## config.mk

```make
export PLATFORM = asap7
export DESIGN_NAME = inst_fetch
export DESIGN_NICKNAME = d
export VERILOG_FILES = /design/src/rtl/inst_fetch.sv
export SDC_FILE = /design/constraint.sdc
export NUM_CORES = 1
export LEC_CHECK = 0
export ABC_CLOCK_PERIOD_IN_PS = 260
export BUFFER_PORTS_ARGS = -buffer_cell BUFx2_ASAP7_75t_R
export CAP_MARGIN = 20
export CORE_MARGIN = 2
export CORE_UTILIZATION = 50
export CORNER = BC
export CTS_CLUSTER_DIAMETER = 25
export DETAILED_ROUTE_END_ITERATION = 7
export GPL_TIMING_DRIVEN = 0
export PLACE_DENSITY = 0.76
export SLEW_MARGIN = 10
export SYNTH_ARGS = -nofsm -noshare
export SYNTH_HDL_FRONTEND = slang
export SYNTH_SLANG_ARGS = --single-unit
```

## constraint.sdc

```tcl
# times in ps, capacitances in fF
create_clock -name clk -period 260 [get_ports clk]
set_input_delay 52 -clock clk [delete_from_list [all_inputs] [get_ports clk]]
set_output_delay 52 -clock clk [all_outputs]
set_load 0.5 [all_outputs]
```

## src/rtl/inst_fetch.sv

```systemverilog
`timescale 1ns/1ps
// Instruction fetch: owns the PC, fetches words over req/gnt + rvalid, buffers {pc, inst} for decode.
// Latency: redirect at N -> imem_req at N+1 -> inst_valid_o at N+3 with a 1-cycle memory.
// Backpressure: decode stalls fill the buffer; no request is issued unless a free slot is guaranteed.
module inst_fetch #(
    parameter logic [31:0] RESET_PC  = 32'h0000_0000,
    parameter int unsigned BUF_DEPTH = 2
) (
    input  logic        clk,
    input  logic        rst,
    output logic        imem_req,
    output logic [31:0] imem_addr,
    input  logic        imem_gnt,
    input  logic        imem_rvalid,
    input  logic [31:0] imem_rdata,
    input  logic        redirect_i,
    input  logic [31:0] redirect_pc_i,
    output logic        inst_valid_o,
    output logic [31:0] inst_o,
    output logic [31:0] inst_pc_o,
    input  logic        inst_ready_i
);

    localparam int unsigned PTR_W = (BUF_DEPTH > 1) ? $clog2(BUF_DEPTH) : 1;
    localparam int unsigned CNT_W = $clog2(BUF_DEPTH + 1);
    localparam logic [CNT_W-1:0] DEPTH_C = CNT_W'(BUF_DEPTH);
    localparam logic [PTR_W-1:0] LAST_C  = PTR_W'(BUF_DEPTH - 1);
    localparam logic [31:0] RESET_PC_AL  = RESET_PC & 32'hFFFF_FFFC;

    typedef enum logic [1:0] {IDLE, REQ, WAIT} state_t;

    typedef struct packed {
        logic [31:0] pc;
        logic [31:0] inst;
    } entry_t;

    state_t             state_q, state_d;
    logic [31:0]        pc_q, pc_d;
    logic [31:0]        req_pc_q, req_pc_d;
    logic               drop_q, drop_d;
    logic [PTR_W-1:0]   rd_ptr_q, rd_ptr_d;
    logic [PTR_W-1:0]   wr_ptr_q, wr_ptr_d;
    logic [CNT_W-1:0]   count_q, count_d;
    entry_t             mem_q [BUF_DEPTH];
    entry_t             mem_d [BUF_DEPTH];
    entry_t             head;
    logic               push;
    logic               pop;

    function automatic logic [PTR_W-1:0] ptr_inc(input logic [PTR_W-1:0] p);
        return (p == LAST_C) ? '0 : p + 1'b1;
    endfunction

    // Head of the buffer drives decode; outputs read as zero while empty.
    assign head         = mem_q[rd_ptr_q];
    assign inst_valid_o = (count_q != '0);
    assign inst_o       = inst_valid_o ? head.inst : '0;
    assign inst_pc_o    = inst_valid_o ? head.pc   : '0;
    assign imem_addr    = pc_q;

    // Buffer update: a redirect flushes everything and overrides any push or pop this cycle.
    always_comb begin
        mem_d    = mem_q;
        rd_ptr_d = rd_ptr_q;
        wr_ptr_d = wr_ptr_q;
        count_d  = count_q;
        pop      = inst_valid_o & inst_ready_i;
        push     = (state_q == WAIT) & imem_rvalid & ~drop_q & ~redirect_i;
        if (redirect_i) begin
            rd_ptr_d = '0;
            wr_ptr_d = '0;
            count_d  = '0;
        end else begin
            if (push) begin
                mem_d[wr_ptr_q] = '{pc: req_pc_q, inst: imem_rdata};
                wr_ptr_d        = ptr_inc(wr_ptr_q);
            end
            if (pop) begin
                rd_ptr_d = ptr_inc(rd_ptr_q);
            end
            count_d = count_q + CNT_W'(push) - CNT_W'(pop);
        end
    end

    // Fetch FSM: request only with a guaranteed free slot; a redirect retargets the PC and
    // marks any in-flight response for discard.
    always_comb begin
        state_d  = state_q;
        pc_d     = pc_q;
        req_pc_d = req_pc_q;
        drop_d   = drop_q;
        imem_req = 1'b0;
        case (state_q)
            IDLE: begin
                if (count_q < DEPTH_C || redirect_i) begin
                    state_d = REQ;
                end
            end
            REQ: begin
                imem_req = 1'b1;
                if (imem_gnt) begin
                    req_pc_d = pc_q;
                    pc_d     = pc_q + 32'd4;
                    state_d  = WAIT;
                    if (redirect_i) begin
                        drop_d = 1'b1;
                    end
                end
            end
            WAIT: begin
                if (imem_rvalid) begin
                    // The outstanding response is consumed now, so nothing is left to drop.
                    drop_d  = 1'b0;
                    state_d = (count_d < DEPTH_C) ? REQ : IDLE;
                end else if (redirect_i) begin
                    drop_d = 1'b1;
                end
            end
            default: state_d = IDLE;
        endcase
        if (redirect_i) begin
            pc_d = redirect_pc_i & 32'hFFFF_FFFC;
        end
    end

    // State registers with asynchronous active-low reset.
    always_ff @(posedge clk or negedge rst) begin
        if (!rst) begin
            state_q  <= IDLE;
            pc_q     <= RESET_PC_AL;
            req_pc_q <= '0;
            drop_q   <= 1'b0;
            rd_ptr_q <= '0;
            wr_ptr_q <= '0;
            count_q  <= '0;
            for (int i = 0; i < int'(BUF_DEPTH); i++) begin
                mem_q[i] <= '0;
            end
        end else begin
            state_q  <= state_d;
            pc_q     <= pc_d;
            req_pc_q <= req_pc_d;
            drop_q   <= drop_d;
            rd_ptr_q <= rd_ptr_d;
            wr_ptr_q <= wr_ptr_d;
            count_q  <= count_d;
            mem_q    <= mem_d;
        end
    end

endmodule

```

==> flow_summary_export.csv <==
group,metric,value,unit
sta,timing.fmax,3.89,GHz
routing,wire_per_inst,2.11,µm
die,die_area,433,µm²
routing,firstDrtPassIters,4,
place,place_hpwl,2430,µm
sta,worst_pin_slew,135,ps
critical_path,critPathSlowestCell,"DFFASRHQNx1",
pwr,p_clk_share,28.6,%
die,die_w,20.8,µm
synthesis,synth_seq_cells,191,
clock_network,clk_pin_slew_worst_paths,15,ps
routing,drt_iter0_drc,248,
critical_path,r2r_slack,10,ps
critical_path,crit_chain,"NAND2x1, BUFx6f, BUFx6f, OA211x2, BUFx2",
critical_path,worstSetupPathType,"flop to output port",
routing,routed_wl,3210,µm
routing,viasPerCell,6.73,
clock_network,clkLatencyLatePin,64,ps
pwr,p_switching,1010,µW
final_layout,post-route-util,63.8,%
routing,wl_m2,1150,µm
die,start_util,51.3,%
clock_network,cts_tree,"done",
routing,wl_m3,1570,µm
synthesis,synth_area,141,µm²
sta,rsz0062_at_grt,"yes",
place,gp_congestion,0.552,
final_layout,postLayoutCellArea,176,µm²
pwr,power_leakage,0.101,µW
final_layout,drive_above_1_share,39.6,%
critical_path,cp-start-kind,"flop",
clock_network,htreeDepth,4,
final_layout,synthToLayoutAreaGrowth,24.4,%
critical_path,worstReg2RegStart,"imem_addr[5]",
critical_path,slowest_delay,46,ps
pwr,seqPwrFrac,47.2,%
grt,grt-ovfl-total,0,
sta,fin_crit,257,ps
grt,grt_pass1_vias,9259,
synthesis,ys_async_sr_fraction,100,%
pwr,swShare,32.1,%
clock_network,cts_inserted_buffers,17,
clock_network,cts_root_buf,"BUFx4",
sta,finalHoldViolations,0,
pwr,power.share.combinational,24.2,%
synthesis,synth_ff_type,"DFFASRHQNx1",
clock_network,cts.sink_count,191,
sta,slew_viol_final,0,
die,core_area,276,µm²
sta,fin_crit_sh,98.8,%
place,post_dp_cell_area,166,µm²
die,rows,61,
pwr,ir_drop,5.53,mV
critical_path,reg2reg_to,"imem_addr[28]",
critical_path,worstPathMaxFanout,10,
critical_path,crit_required,208,ps
place,port_buffers,161,
sta,final.setup.tns,0,ps
pwr,cell_internal_pwr,2140,µW
grt,grt_pass1_wl,4980,µm
synthesis,synth.yosys.seq_area_share,51.2,%
sta,slew_headroom,57.7,%
synthesis,ys_types,32,
final_layout,nets,1460,
synthesis,synthCells,968,
routing,ant_nets,0,
sta,whs,2.64,ps
final_layout,num_antenna_cells,0,
sta,setup_violations,0,
critical_path,arrival,205,ps
critical_path,cp-end-kind,"output port",
critical_path,cp_common_cell,"BUFx6f",
die,pin_count,168,
critical_path,critPathCapture,"inst_pc_o[17]",
routing,drc,0,
critical_path,crit_path_start,"count_q[0]",
status,status,"finished, final reports clean",
die,fp.dieH,20.8,µm
sta,fin_skew,4.76,ps
hold_path,hp-class,"input port to flop",
clock_network,clockBufferDepth,2,
routing,wl_m4,411,µm
critical_path,r2r_cells,6,
grt,grt_max_degree,58,
synthesis,yosys_warnings,1,
synthesis,syn_avg_cell_area,0.146,µm²
grt,grtUsageTotal,8.88,%
pwr,power_density,17900,nW/µm²
job,drv_cap,0,
routing,num_vias,10300,
how the worst min path moves through the flow:
stage                  startpoint         end  slack (ps)  cells after the start
floorplan                     rst  count_q[0]          35                      0
global placement       mem_q[122]  mem_q[122]          40                      1
detailed placement     mem_q[116]  mem_q[116]          40                      1
CTS                 imem_rdata[6]   mem_q[70]         0.3                      2
global route        imem_rdata[7]   mem_q[71]        0.08                      2
finish              imem_rdata[7]   mem_q[71]           3                      2
cell usage after synthesis (2+ instances only):
cell | number | area share [%]
OA21x2 | 70 | 5.1
OR5x1 | 8 | 0.66
NOR2x1 | 36 | 2.2
AO21x1 | 88 | 5.4
OR3x1 | 15 | 0.93
AND2x2 | 81 | 5.0
BUFx2 | 70 | 3.6
OA211x2 | 66 | 5.4
XNOR2x2 | 12 | 1.4
OAI21x1 | 6 | 0.49
DFFASRHQNx1 | 191 | 51
AOI211x1 | 3 | 0.37
INVx1 | 104 | 3.2
OR2x2 | 9 | 0.56
AO22x1 | 3 | 0.28
AOI21x1 | 33 | 2.7
OR4x1 | 14 | 1.0
AND3x1 | 13 | 0.80
AO31x2 | 2 | 0.33
AND4x1 | 2 | 0.14
NAND2x1 | 131 | 8.1
through the flow:
| stage | power, µW | setup WS [ps] | instances |
|---|---|---|---|
| CTS | 3160 | -2.08 | 1516 |
| detailed placement | 2250 | 14.4 | 1447 |
| global route | 3250 | -1.96 | 1525 |
| finish | 3150 | 3.22 | 1525 |
| global placement | 2240 | -38.1 | 1444 |
| floorplan | 2090 | 24.3 | 1161 |
what timing repair did:
item	CTS	global route
hold buffers	34	8
hold endpoints to repair	34	8
gates resized for setup	20	19
endpoints found under the setup margin	62	59
setup buffers	3	1
pin swaps	1	1
gates cloned	0	1
cell families after synthesis:
| logic type | Yosys count | synth area share [%] |
|---|---|---|
| other | 2 | 0.0619 |
| buffers and inverters | 175 | 6.89 |
| AO/OA/AOI/OAI | 275 | 20.6 |
| flip-flops | 191 | 51.2 |
| XOR/XNOR | 12 | 1.36 |
| AND/OR/NAND/NOR | 313 | 19.8 |
state kept, by name, summed over array words and instances (netlist names):
register	count
count_q	2
wr_ptr_q	1
state_q	2
drop_q	1
req_pc_q	30
imem_addr	30
mem_q	124
rd_ptr_q	1
layer usage:
layer | GRT usage [%] | share of wire [%]
M4 | 3.38 | 13
M3 | 17.8 | 49
M6 | 0 | 0
M2 | 20.4 | 36
M5 | 1.88 | 2.5
M7 | 0 | 0
power by group through the flow:
| stage | registers [µW] | clock network, µW | logic [µW] |
|---|---|---|---|
| 2_1_floorplan | 1470 | 0 | 611 |
| 3_3_place_gp | 1510 | 0 | 730 |
| 3_5_place_dp | 1510 | 0 | 745 |
| 4_1_cts | 1490 | 910 | 761 |
| 5_1_grt | 1500 | 944 | 806 |
| 6_report | 1490 | 902 | 763 |
cells in the final DEF (no fill, tap or decap), types with 2 or more instances in the layout:
cell type	synthesis	routed
BUFx2	70	256
DFFASRHQNx1	191	191
TIEHIx1	1	191
NAND2x1	131	131
INVx1	104	104
AO21x1	88	88
AND2x2	81	81
OA21x2	70	70
OA211x2	66	66
NOR2x1	36	36
AOI21x1	33	33
BUFx10	0	16
OR3x1	15	15
OR4x1	14	14
AND3x1	13	13
XNOR2x2	12	12
BUFx3	1	11
OR2x2	9	9
BUFx6f	0	9
OR5x1	8	8
OAI21x1	6	6
INVx5	0	5
TIELOx1	1	4
AOI211x1	3	3
AO22x1	3	3
BUFx16f	0	3
BUFx4f	0	2
AO31x2	2	2
AND4x1	2	2
BUFx4	0	2
BUFx8	0	2
BUFx12	0	2
INVx3	0	2
final cells by class:
type	instances	area, µm²
tie cells	195	8.53
flip-flops and latches	191	72.4
repair buffers	211	16.2
fillers	1514	99.7
clock inverters	9	1.06
well taps	122	3.56
inverters	104	4.55
plain buffers	70	6.14
clock buffers	23	4.33
multi-input cells	600	59.2
worst max-delay path, delay by kind of cell (launching register included):
kind	cells	cell delay, ps
compound gates	1	27
flops	1	46
buf+inv	3	50
simple gates	1	15
Power figures use the tool's default switching activity.
